===== config.mk =====
export PLATFORM = asap7
export DESIGN_NAME = bram_frame_writer
export DESIGN_NICKNAME = d
export VERILOG_FILES = /design/src/rtl/bram_frame_writer_pkg.sv /design/src/rtl/bram_frame_writer_raster.sv /design/src/rtl/bram_frame_writer.sv
export SDC_FILE = /design/constraint.sdc
export NUM_CORES = 1
export LEC_CHECK = 0
export BUFFER_PORTS_ARGS = -buffer_cell BUFx2_ASAP7_75t_R
export CAP_MARGIN = 15
export CORE_MARGIN = 2.5
export CORE_UTILIZATION = 30
export CORNER = TC
export DETAILED_ROUTE_END_ITERATION = 12
export HOLD_SLACK_MARGIN = 2.0
export MAX_ROUTING_LAYER = M5
export SYNTH_ARGS = -nofsm -noshare
export SYNTH_HDL_FRONTEND = slang
export SYNTH_SLANG_ARGS = --single-unit

===== constraint.sdc =====
# times in ps, capacitances in fF
create_clock -name clk -period 440 [get_ports clk]
set_input_delay 110 -clock clk [delete_from_list [all_inputs] [get_ports clk]]
set_output_delay 110 -clock clk [all_outputs]
set_load 5 [all_outputs]

===== src/rtl/bram_frame_writer_pkg.sv =====
// Shared frame geometry, address packing and writer FSM encoding.
// Also imported by the display reader so both sides agree on layout.
package bram_frame_writer_pkg;

  localparam int FRAME_W_DEF = 640;
  localparam int FRAME_H_DEF = 480;
  localparam int X_W = 10;
  localparam int Y_W = 9;
  localparam int ADDR_W = X_W + Y_W;

  typedef enum logic [1:0] {
    ST_IDLE,
    ST_CLEAR,
    ST_WAIT_SOF,
    ST_WRITE
  } state_t;

  function automatic logic [ADDR_W-1:0] pack_addr(
    input logic [X_W-1:0] x,
    input logic [Y_W-1:0] y
  );
    return {y, x};
  endfunction

endpackage


===== src/rtl/bram_frame_writer_raster.sv =====
// Raster position counter: x/y with line wrap, restart and last flag.
// Shared by the clear sweep and the pixel capture path.
module raster_counter
  import bram_frame_writer_pkg::*;
#(
  parameter int FRAME_W = FRAME_W_DEF,
  parameter int FRAME_H = FRAME_H_DEF
) (
  input  logic           clk,
  input  logic           reset,
  input  logic           clr,
  input  logic           sof,
  input  logic           step,
  output logic [X_W-1:0] x,
  output logic [Y_W-1:0] y,
  output logic           last
);

  localparam logic [X_W-1:0] X_MAX = X_W'(FRAME_W - 1);
  localparam logic [Y_W-1:0] Y_MAX = Y_W'(FRAME_H - 1);

  assign last = (x == X_MAX) && (y == Y_MAX);

  // sof restarts at (1,0) because (0,0) is written by the sof pixel itself
  always_ff @(posedge clk or posedge reset) begin
    if (reset) begin
      x <= '0;
      y <= '0;
    end else if (clr) begin
      x <= '0;
      y <= '0;
    end else if (sof) begin
      x <= X_W'(1);
      y <= '0;
    end else if (step) begin
      if (x == X_MAX) begin
        x <= '0;
        y <= (y == Y_MAX) ? '0 : y + Y_W'(1);
      end else begin
        x <= x + X_W'(1);
      end
    end
  end

endmodule


===== src/rtl/bram_frame_writer.sv =====
// Binary frame writer into a 1-bit BRAM: raster capture and zero-fill.
// Write port outputs are registered, one cycle after acceptance.
module bram_frame_writer
  import bram_frame_writer_pkg::*;
#(
  parameter int FRAME_W = FRAME_W_DEF,
  parameter int FRAME_H = FRAME_H_DEF
) (
  input  logic              clk,
  input  logic              reset,
  input  logic              capture,
  input  logic              clear_req,
  input  logic              pix_valid,
  input  logic              pix_data,
  input  logic              pix_sof,
  output logic              pix_ready,
  output logic [ADDR_W-1:0] bram_addr,
  output logic              bram_we,
  output logic              bram_write_data,
  output logic              busy,
  output logic              frame_done,
  output logic              sync_err
);

  state_t state, state_nxt;

  logic [X_W-1:0] x;
  logic [Y_W-1:0] y;
  logic last;
  logic cnt_clr, cnt_sof, cnt_step;
  logic accept;

  logic              we_nxt;
  logic              data_nxt;
  logic              done_nxt;
  logic              err_nxt;
  logic [ADDR_W-1:0] addr_nxt;

  raster_counter #(
    .FRAME_W(FRAME_W),
    .FRAME_H(FRAME_H)
  ) u_raster (
    .clk  (clk),
    .reset(reset),
    .clr  (cnt_clr),
    .sof  (cnt_sof),
    .step (cnt_step),
    .x    (x),
    .y    (y),
    .last (last)
  );

  assign pix_ready = (state == ST_WAIT_SOF) || (state == ST_WRITE);
  assign busy      = (state != ST_IDLE);
  assign accept    = pix_valid && pix_ready;

  always_ff @(posedge clk or posedge reset) begin
    if (reset) state <= ST_IDLE;
    else       state <= state_nxt;
  end

  always_comb begin
    state_nxt = state;
    cnt_clr   = 1'b0;
    cnt_sof   = 1'b0;
    cnt_step  = 1'b0;
    we_nxt    = 1'b0;
    data_nxt  = 1'b0;
    done_nxt  = 1'b0;
    err_nxt   = 1'b0;
    addr_nxt  = pack_addr(x, y);
    unique case (state)
      ST_IDLE: begin
        cnt_clr = 1'b1;
        if (clear_req)    state_nxt = ST_CLEAR;
        else if (capture) state_nxt = ST_WAIT_SOF;
      end
      ST_CLEAR: begin
        we_nxt = 1'b1;
        if (last) begin
          done_nxt  = 1'b1;
          cnt_clr   = 1'b1;
          state_nxt = ST_IDLE;
        end else begin
          cnt_step = 1'b1;
        end
      end
      ST_WAIT_SOF: begin
        if (accept && pix_sof) begin
          we_nxt    = 1'b1;
          data_nxt  = pix_data;
          addr_nxt  = '0;
          cnt_sof   = 1'b1;
          state_nxt = ST_WRITE;
        end
      end
      ST_WRITE: begin
        if (accept) begin
          we_nxt   = 1'b1;
          data_nxt = pix_data;
          if (pix_sof) begin
            err_nxt  = 1'b1;
            addr_nxt = '0;
            cnt_sof  = 1'b1;
          end else if (last) begin
            done_nxt  = 1'b1;
            cnt_clr   = 1'b1;
            state_nxt = ST_IDLE;
          end else begin
            cnt_step = 1'b1;
          end
        end
      end
      default: state_nxt = ST_IDLE;
    endcase
  end

  // address and data hold their last value between writes
  always_ff @(posedge clk or posedge reset) begin
    if (reset) begin
      bram_we         <= 1'b0;
      bram_addr       <= '0;
      bram_write_data <= 1'b0;
      frame_done      <= 1'b0;
      sync_err        <= 1'b0;
    end else begin
      bram_we    <= we_nxt;
      frame_done <= done_nxt;
      sync_err   <= err_nxt;
      if (we_nxt) begin
        bram_addr       <= addr_nxt;
        bram_write_data <= data_nxt;
      end
    end
  end

endmodule


==> run_results.csv, run 1 <==
group,metric,value,unit
cts,cts.clk_slew.worst_paths,37,ps
run_status,outcome,"completed",
critical_path,crit_path_start_kind,"flip-flop",
floorplan,core-area,108.0,um2
drt,drt-initial-drc-count,43,
placement,placed_cells_incl_taps,374,
sta,setup_viol,0,
cts,cts_resized,0,
placement,dp_slack,85.13,ps
drt,wl_per_cell,1.788,um
sta,slew_headroom,37.77,%
critical_path,worstSetupStartpoint,"u_raster.x[3]",
synth,synth-compound-area-share,22.21,%
final_layout,instances_no_fill,382,
cts,cts_inserted_buffers,5,
synth,synth_area_leaders,"DFFASRHQNx1 (50%), OAI21x1 (8.0%), OR3x1 (6.0%), INVx1 (5.7%), OA21x2 (5.5%)",
synth,synth_cells,234,
sta,hold_slack,53.49,ps
drt,via_count,2310,
synth,synth-seq-cells,44,
global_routing,first_global_vias,2158,
placement,place.detailed.hpwl,514.2,um
critical_path,max_stage_delay,79,ps
sta,hold_viol,0,
floorplan,die-area,243.2,um2
critical_path,crit_slowest_cell,"DFFASRHQNx1",
global_routing,grtUsageTotal,4.520,%
critical_path,end_kind,"flip-flop",
drt,drc,0,
sta,final_max_slew_viol_count,0,
sta,setup_ws,74.59,ps
drt,wl_m2,258,um
final_layout,layout-drive-gt1-share,28.43,%
cts,clock_sinks,44,
synth,yosysWarnings,1,
floorplan,ioPinCount,32,
critical_path,critPathMaxFanout,11,
power,ir_drop,3002,uV
sta,layout_worst_path_cycle_share,83.05,%
placement,place_congestion,0.5498,
critical_path,cp_cell_sequence,"OR5x1 -> OR5x1 -> NOR3x1 -> AND4x1 -> OA21x2",
drt,dr_wl_m3,343,um
floorplan,die_h,15.60,um
synth,synthSimpleGateAreaFrac,18.74,%
cts,h-tree-depth,2,
cts,clock_latency,56,ps
power,p_leak,0.02804,uW
sta,tns,0,ps
critical_path,worstSetupPathDepth,5,
cts,postCtsSetupBuffers,0,
synth,syn_area,33.68,um2
cts,clockBufferDepth,2,
critical_path,critPathCapture,"u_raster.y[5]",
critical_path,r2r-end,"u_raster.y[5]",
drt,wl_m4,54,um
cts,cts_tree,"done",
final_layout,final_nets,312,
floorplan,rows,38,
synth,synthAdderAreaFrac,0,%
critical_path,crit_family,"simple AND/OR/NAND/NOR gates",
sta,fmax,2.737,GHz
critical_path,r2r-start,"u_raster.x[3]",
floorplan,die_w,15.60,um
final_layout,nFillCells,565,
synth,synth_top_area_share,49.52,%
critical_path,timing.critical_path.buf_inv,0,
worst_hold_path,hp-start,"bram_addr[3]",
drt,detail_route.wirelength,683,um
synth,yosys.area.top_type,"DFFASRHQNx1",
global_routing,grt_start_max_net_pins,45,
synth,synth_ff_type,"DFFASRHQNx1",
critical_path,arrival,405,ps
drt,first_pass_iters,3,
synth,yosysUniqueCellTypes,29,
sta,rsz0062_at_grt,"no",
synth,synth_area_per_cell,0.1439,um2
final_layout,antenna_cells,0,
placement,placed_area,39.31,um2
placement,port_buffers,31,
synth,synth_comb_area_leader,"compound AO/OA/AOI/OAI gates",
critical_path,crit_type,"reg2reg",
global_routing,grt_first_pass_wirelength,1116,um
sta,tightest_slew,199.1,ps
cts,cts_hold_buffers,0,
worst_hold_path,worstHoldPathType,"reg2reg",
final_layout,postLayoutCellArea,39.99,um2
sta,finalCriticalPeriod,365.4,ps
critical_path,r2r_cells,5,
floorplan,start_util,31.17,%
synth,async_reset_ff_share,100.0,%
drt,routed_via_density,6.047,
synth,synth-seq-area-share,49.52,%
global_routing,grt.overflow.total,0,
drt,antenna_left,0,
critical_path,cp_common_cell,"OR5x1",
job,drv_cap,0,
synth,synth-xor-area-share,0.9524,%
cts,cts_root_buffer,"BUFx2",
synth,synth_commonest_cells,"DFFASRHQNx1 (44), INVx1 (44), OAI21x1 (23), OR3x1 (23), OA21x2 (18)",
final_layout,areaGrowthSynthToFinish,18.74,%
power,power.density,6059,mW/mm2
sta,worst_clock_skew,5.534,ps
critical_path,timing.reg2reg.setup_slack,75,ps
critical_path,crit_required,479,ps
## cells by family after synthesis
logic type | count (synthesis)
and+or+nand+nor | 67
AOI/OAI and AO/OA | 64
buffers and inverters | 56
other | 1
xor gates and xnor gates | 2
DFF | 44
## worst reg2reg max path, stage delays in order, from the launching register on
cell and delay [ps]:
DFFASRHQNx1 79, OR5x1 71, OR5x1 78, NOR3x1 56
AND4x1 45, OA21x2 22
## layer usage
metal / vias to the layer above / part of all wire (%) / track usage [%]
M3: 112 / 50 / 7.145
M4: 26 / 7.9 / 1.422
M1: 889 / - / -
M6: 0 / 0 / -
M2: 1283 / 38 / 7.272
M7: - / 0 / -
M5: 0 / 4.0 / 1.008
## state kept, by name (all words and copies together) (netlist names)
name	flops
u_raster.x	10
frame_done	1
bram_write_data	1
state	2
u_raster.y	9
bram_addr	19
bram_we	1
sync_err	1
## worst min-delay path by stage
stage / to / cells after the start
6_report: bram_addr[3] / 1
3_5_place_dp: bram_addr[18] / 1
3_3_place_gp: bram_addr[5] / 1
2_1_floorplan: bram_addr[10] / 1
5_1_grt: bram_addr[3] / 1
4_1_cts: bram_addr[18] / 1
## layout make-up
| type | count | area (um2) | area share (%) |
|---|---|---|---|
| well taps | 76 | 2.216 | 5.541 |
| inverters | 44 | 1.939 | 4.849 |
| repair buffers | 33 | 2.435 | 6.088 |
| multi-input cells | 133 | 14.11 | 35.29 |
| flip-flops and latches | 44 | 16.68 | 41.71 |
| tie cells | 44 | 1.925 | 4.812 |
| clock buffers | 8 | 0.6853 | 1.713 |
## power by group
group          total (uW)  internal, uW  switching (uW)
Combinational        75.0          29.4            45.5
Clock                60.2          23.6            36.6
Sequential            107          94.5            12.7
Total                 242           148            94.8
## through the flow
| stage | power (uW) | utilization [%] |
|---|---|---|
| 2_1_floorplan | 171.7 | - |
| 3_3_place_gp | 185.5 | 36.38 |
| 3_5_place_dp | 186.3 | 36.38 |
| 4_1_cts | 244.7 | 37.02 |
| 5_1_grt | 252.6 | 37.02 |
| 6_report | 242.3 | 37.02 |
## layout by cell type (no fill, tap or decap), types with 3 or more instances in the layout
master,netlist,final
AO21x1,5,5
TIEHIx1,1,44
OA211x2,6,6
INVx1,44,43
AND3x1,6,6
AND2x2,8,8
AOI21x1,4,4
OR3x1,23,23
OAI21x1,23,23
AND4x1,6,6
OR5x1,6,6
OR4x1,3,3
NOR2x1,5,5
DFFASRHQNx1,44,44
OA21x2,18,18
OR2x2,6,6
BUFx2,9,38
Power figures use the tool's default switching activity.
==> run 2, diff against run 1 <==
Settings changed: ABC_AREA set to 1.
Clock period 440 ps to 300 ps, I/O delays scaled along.
==> run 2 against run 1 <==
Effect of this change: sequential share of layout area decreased by 5.4 points; register-to-register slack got worse by 54 ps; via count increased by 3.3%; combinational power increased to 2.5 times the previous value; sequential cell count unchanged; clock power increased by 42%; synthesized cell count increased by 11%; worst hold slack got worse by 16 ps; first-iteration DRC count decreased by 19%; critical path depth decreased by 2; count of clock-buffer cells in the layout decreased by 3; critical path type is now reg2out.
==> run_results.csv, run 2 <==
group,metric,value,unit
sta,final_max_slew_viol_count,0,
sta,setup_viol,0,
drt,antenna_left,0,
synth,synth-seq-area-share,44.74,%
placement,place_congestion,0.6111,
final_layout,final_util,38.38,%
final_layout,layout-drive-gt1-share,34.37,%
placement,dp_slack,1.757,ps
sta,slew_headroom,38.92,%
floorplan,die-area,260.7,um2
final_layout,antenna_cells,0,
synth,synth_cells,259,
synth,synth-seq-cells,44,
drt,detail_route.wirelength,716,um
global_routing,grtUsageTotal,4.567,%
synth,synth_commonest_cells,"DFFASRHQNx1 (44), INVx1 (44), NAND2x1 (20), NOR2x1 (16), AND3x1 (15)",
cts,cts_inserted_buffers,5,
synth,yosysUniqueCellTypes,36,
power,power,444.4,uW
synth,synth_ff_type,"DFFASRHQNx1",
synth,async_reset_ff_share,100.0,%
synth,syn_area,37.28,um2
critical_path,crit_type,"reg2out",
worst_hold_path,worstHoldPathType,"in2reg",
drt,routed_via_density,5.487,
global_routing,grt.overflow.total,0,
floorplan,die_h,16.15,um
floorplan,rows,40,
floorplan,die_w,16.15,um
sta,tns,0,ps
cts,clock_sinks,44,
sta,rsz0062_at_grt,"no",
cts,cts_tree,"done",
global_routing,grt_first_pass_wirelength,1209,um
synth,synth_area_leaders,"DFFASRHQNx1 (45%), INVx1 (5.2%), NAND2x1 (4.7%), AOI21x1 (4.4%), NOR2x1 (3.8%)",
power,p_leak,0.03195,uW
drt,first_pass_iters,2,
cts,cts_hold_buffers,0,
final_layout,postLayoutCellArea,45.88,um2
drt,via_count,2387,
sta,tightest_slew,195.5,ps
global_routing,grt_start_max_net_pins,45,
synth,synth_top_area_share,44.74,%
synth,synth_area_per_cell,0.1439,um2
synth,yosys.area.top_type,"DFFASRHQNx1",
cts,clockBufferDepth,2,
run_status,outcome,"completed",
critical_path,crit_path_start_kind,"flip-flop",
job,drv_cap,0,
sta,setup_ws,10.48,ps
sta,hold_viol,0,
critical_path,end_kind,"output port",
critical_path,critPathMaxFanout,3,
sta,layout_worst_path_cycle_share,96.51,%
sta,finalCriticalPeriod,289.5,ps
placement,place.detailed.hpwl,557.2,um
power,power.density,9686,mW/mm2
final_layout,mostFrequentLayoutCells,"DFFASRHQNx1 (44), TIEHIx1 (44), INVx1 (43)",
power,ir_drop,4038,uV
sta,worst_clock_skew,3.429,ps
final_layout,largest_register_ffs,19,
floorplan,start_util,31.18,%
cts,cts_root_buffer,"BUFx4",
sta,fmax,3.454,GHz
global_routing,first_global_vias,2354,
final_layout,top_register,"bram_addr",
drt,drc,0,
floorplan,core-area,119.6,um2
placement,port_buffers,31,
cts,clock_latency,57,ps
final_layout,areaGrowthSynthToFinish,23.07,%
placement,placed_area,44.88,um2
drt,wl_per_cell,1.646,um
floorplan,ioPinCount,32,
critical_path,crit_required,225,ps
critical_path,arrival,215,ps
final_layout,reg_top3,"bram_addr x19, u_raster.x x10, u_raster.y x9",
cts,h-tree-depth,2,
synth,yosysWarnings,1,
cts,cts.clk_slew.worst_paths,25,ps
drt,drt-initial-drc-count,35,
final_layout,nFillCells,581,
critical_path,timing.reg2reg.setup_slack,21,ps
final_layout,final_nets,363,
[run 2: cell type report]
| cell class | instances | area, um2 | share of cell area (%) |
|---|---|---|---|
| sequential | 44 | 16.68 | 36.35 |
| tie | 44 | 1.925 | 4.194 |
| clock inverter | 1 | 0.07290 | 0.1589 |
| multi-input combinational | 156 | 17.48 | 38.10 |
| inverter | 51 | 2.435 | 5.307 |
| timing repair buffer | 54 | 4.447 | 9.692 |
| clock buffer | 5 | 0.5103 | 1.112 |
| tap | 80 | 2.333 | 5.084 |
[run 2: report_power, final]
| group | internal [uW] | switching [uW] | total [uW] |
|---|---|---|---|
| Sequential | 155 | 15.4 | 171 |
| Combinational | 84.4 | 104 | 188 |
| Clock | 31.8 | 53.9 | 85.7 |
[run 2: timing repair]
item | CTS | global route
gates resized for setup | 1 | 3
endpoints found under the setup margin | 9 | 13
pin swaps | 0 | 0
setup buffers | 0 | 3
hold endpoints to repair | 0 | 0
[run 2: final timing paths]
check,from,endpoint,cells after the start
min in group asynchronous,reset,bram_addr[14],2
max in group asynchronous,reset,u_raster.x[3],2
worst max-delay path,state[1],busy,3
worst max register to register,state[1],bram_addr[14],7
worst min-delay path,pix_data,bram_write_data,2
worst min register to register,bram_addr[10],bram_addr[10],1
[run 2: stage by stage]
| stage | instances | hold WS (ps) |
|---|---|---|
| CTS | 432 | 35.16 |
| global route | 435 | 34.04 |
| global placement | 426 | 56.78 |
| detailed placement | 426 | 56.88 |
| finish | 435 | 37.79 |
| floorplan | 302 | 54.76 |
[run 2: kinds of logic (layout without fill, tap and decap cells)]
| logic type | count (synthesis) | count (layout) | synth area share, % |
|---|---|---|---|
| simple gates | 93 | 93 | 26.48 |
| compound gates | 55 | 55 | 16.78 |
| flops | 44 | 44 | 44.74 |
| buf+inv | 58 | 111 | 8.447 |
| xor+xnor | 8 | 8 | 3.442 |
| other cells | 1 | 44 | 0.1173 |
[run 2: layer usage]
layer  vias to the layer above  global-route usage [%]  wire [um]
M1                         962                       -          -
M4                          22                   1.415         52
M7                           -                       -          0
M2                        1334                   7.915        304
M3                          69                   6.642        338
M5                           0                   1.152         20
M6                           0                       -          0
[run 2: critical path: stages, from the launching register on]
cell and delay (ps):
DFFASRHQNx1 82, AND2x4 33, INVx2 12, BUFx2 30
==> run 3, diff against run 2 <==
Settings changed: REMOVE_ABC_BUFFERS set to 1.
==> run 3 against run 2 <==
Effect of this change: combinational power about the same; first-iteration DRC count grew 2.9%; register-to-register slack got worse by 5 ps; sequential power barely moved; largest power group unchanged.
==> run_results.csv, run 3 (synthesized netlist as in run 2, its figures left out) <==
group,metric,value,unit
final_layout,areaGrowthSynthToFinish,22.17,%
placement,place_congestion,0.5658,
sta,finalCriticalPeriod,290.7,ps
power,ir_drop,4191,uV
power,p_leak,0.03135,uW
critical_path,timing.reg2reg.setup_slack,16,ps
floorplan,die-area,260.7,um2
drt,wl_per_cell,1.724,um
cts,cts_inserted_buffers,5,
sta,layout_worst_path_cycle_share,96.90,%
sta,setup_viol,0,
cts,clock_latency,59,ps
power,power.density,10120,mW/mm2
drt,drc,0,
final_layout,reg_top3,"bram_addr x19, u_raster.x x10, u_raster.y x9",
cts,cts_root_buffer,"BUFx4",
global_routing,first_global_vias,2277,
critical_path,max_stage_delay,82,ps
critical_path,r2r-end,"bram_addr[8]",
drt,detail_route.wirelength,743,um
critical_path,worstSetupStartpoint,"state[1]",
final_layout,largest_register_ffs,19,
final_layout,antenna_cells,0,
worst_hold_path,worstHoldPathType,"in2reg",
drt,routed_via_density,5.715,
global_routing,grt_first_pass_wirelength,1174,um
critical_path,r2r-start,"state[1]",
sta,hold_viol,0,
critical_path,cp_cell_sequence,"AND2x4 -> INVx2 -> BUFx2",
global_routing,grt_start_max_net_pins,45,
floorplan,die_h,16.15,um
placement,place.detailed.hpwl,547.2,um
critical_path,crit_path_start_kind,"flip-flop",
floorplan,start_util,31.18,%
critical_path,arrival,216,ps
critical_path,crit_type,"reg2out",
critical_path,critPathMaxFanout,3,
final_layout,mostFrequentLayoutCells,"DFFASRHQNx1 (44), TIEHIx1 (44), INVx1 (43)",
run_status,outcome,"completed",
final_layout,top_register,"bram_addr",
cts,h-tree-depth,2,
cts,clockBufferDepth,2,
sta,worst_clock_skew,4.522,ps
final_layout,instances_no_fill,431,
sta,rsz0062_at_grt,"no",
floorplan,ioPinCount,32,
critical_path,crit_slowest_cell,"DFFASRHQNx1",
cts,postCtsSetupBuffers,0,
floorplan,core-area,119.6,um2
cts,clock_sinks,44,
cts,cts_tree,"done",
job,drv_cap,0,
drt,via_count,2463,
cts,cts.clk_slew.worst_paths,27,ps
placement,placed_cells_incl_taps,423,
critical_path,critPathCapture,"busy",
drt,first_pass_iters,2,
sta,final_max_slew_viol_count,0,
critical_path,crit_required,225,ps
global_routing,grt.overflow.total,0,
drt,drt-initial-drc-count,36,
sta,tightest_slew,204.1,ps
final_layout,final_nets,357,
critical_path,end_kind,"output port",
floorplan,rows,40,
sta,fmax,3.440,GHz
global_routing,grtUsageTotal,4.469,%
final_layout,layout-drive-gt1-share,33.33,%
final_layout,final_util,38.10,%
placement,port_buffers,31,
sta,slew_headroom,36.23,%
floorplan,die_w,16.15,um
sta,hold_slack,33.71,ps
critical_path,r2r_cells,7,
drt,antenna_left,0,
[run 3: cell count changes in the layout (fill, tap and decap cells not counted)]
cell	before	now
AO21x2	13	12
BUFx3	20	15
AO21x1	5	6
BUFx6f	3	2
BUFx8	0	1
INVx4	2	3
[run 3: final cells by class]
| type | count | area (um2) |
|---|---|---|
| fill | 611 | 74.01 |
| clock inverter | 2 | 0.1750 |
| tap | 80 | 2.333 |
| multi-input combinational | 156 | 17.47 |
| tie | 44 | 1.925 |
| timing repair buffer | 48 | 3.864 |
| sequential | 44 | 16.68 |
| inverter | 51 | 2.420 |
| clock buffer | 6 | 0.6853 |
[run 3: worst max-delay path, delay by kind of cell, from the launching register on]
kind | cells | cell delay (ps)
buffers and inverters | 2 | 42
and+or+nand+nor | 1 | 33
DFF | 1 | 82
[run 3: worst min path at each step]
stage	from	endpoint	slack (ps)	depth (start not counted)
global route	pix_data	bram_write_data	33	2
detailed placement	bram_addr[1]	bram_addr[1]	57	1
finish	pix_data	bram_write_data	34	2
floorplan	bram_addr[10]	bram_addr[10]	55	1
global placement	bram_addr[1]	bram_addr[1]	57	1
CTS	pix_data	bram_write_data	34	2
[run 3: per-stage QoR]
step | setup WS, ps | area (um2) | TNS, ps | total power, uW
after global placement | 18.38 | 44.61 | 0 | 361.0
final | 9.286 | 45.55 | 0 | 461.1
after detailed placement | 15.95 | 44.61 | 0 | 362.5
after global routing | 0.7360 | 45.55 | 0 | 478.5
after floorplan | -51.78 | 38.40 | -1094 | 319.7
after CTS | 3.637 | 45.48 | 0 | 466.3
[run 3: per-layer routing]
layer | vias to the layer above | wire length (um) | track usage [%]
M7 | - | 0 | -
M1 | 952 | - | -
M4 | 16 | 64 | 1.802
M2 | 1412 | 329 | 8.126
M5 | 0 | 18 | 0.8182
M6 | 0 | 0 | -
M3 | 83 | 330 | 6.089
[run 3: report_power, final]
group          switching (uW)  internal (uW)  leakage (uW)
Combinational             102           82.8        0.0231
Clock                    60.2           44.7       0.00104
Sequential               16.4            155       0.00721
Total                     179            282        0.0313
[run 3: timing repair]
action,4_1_cts,5_1_grt
setup endpoints to repair,0,1
hold buffers,0,0
gates resized for setup,0,2
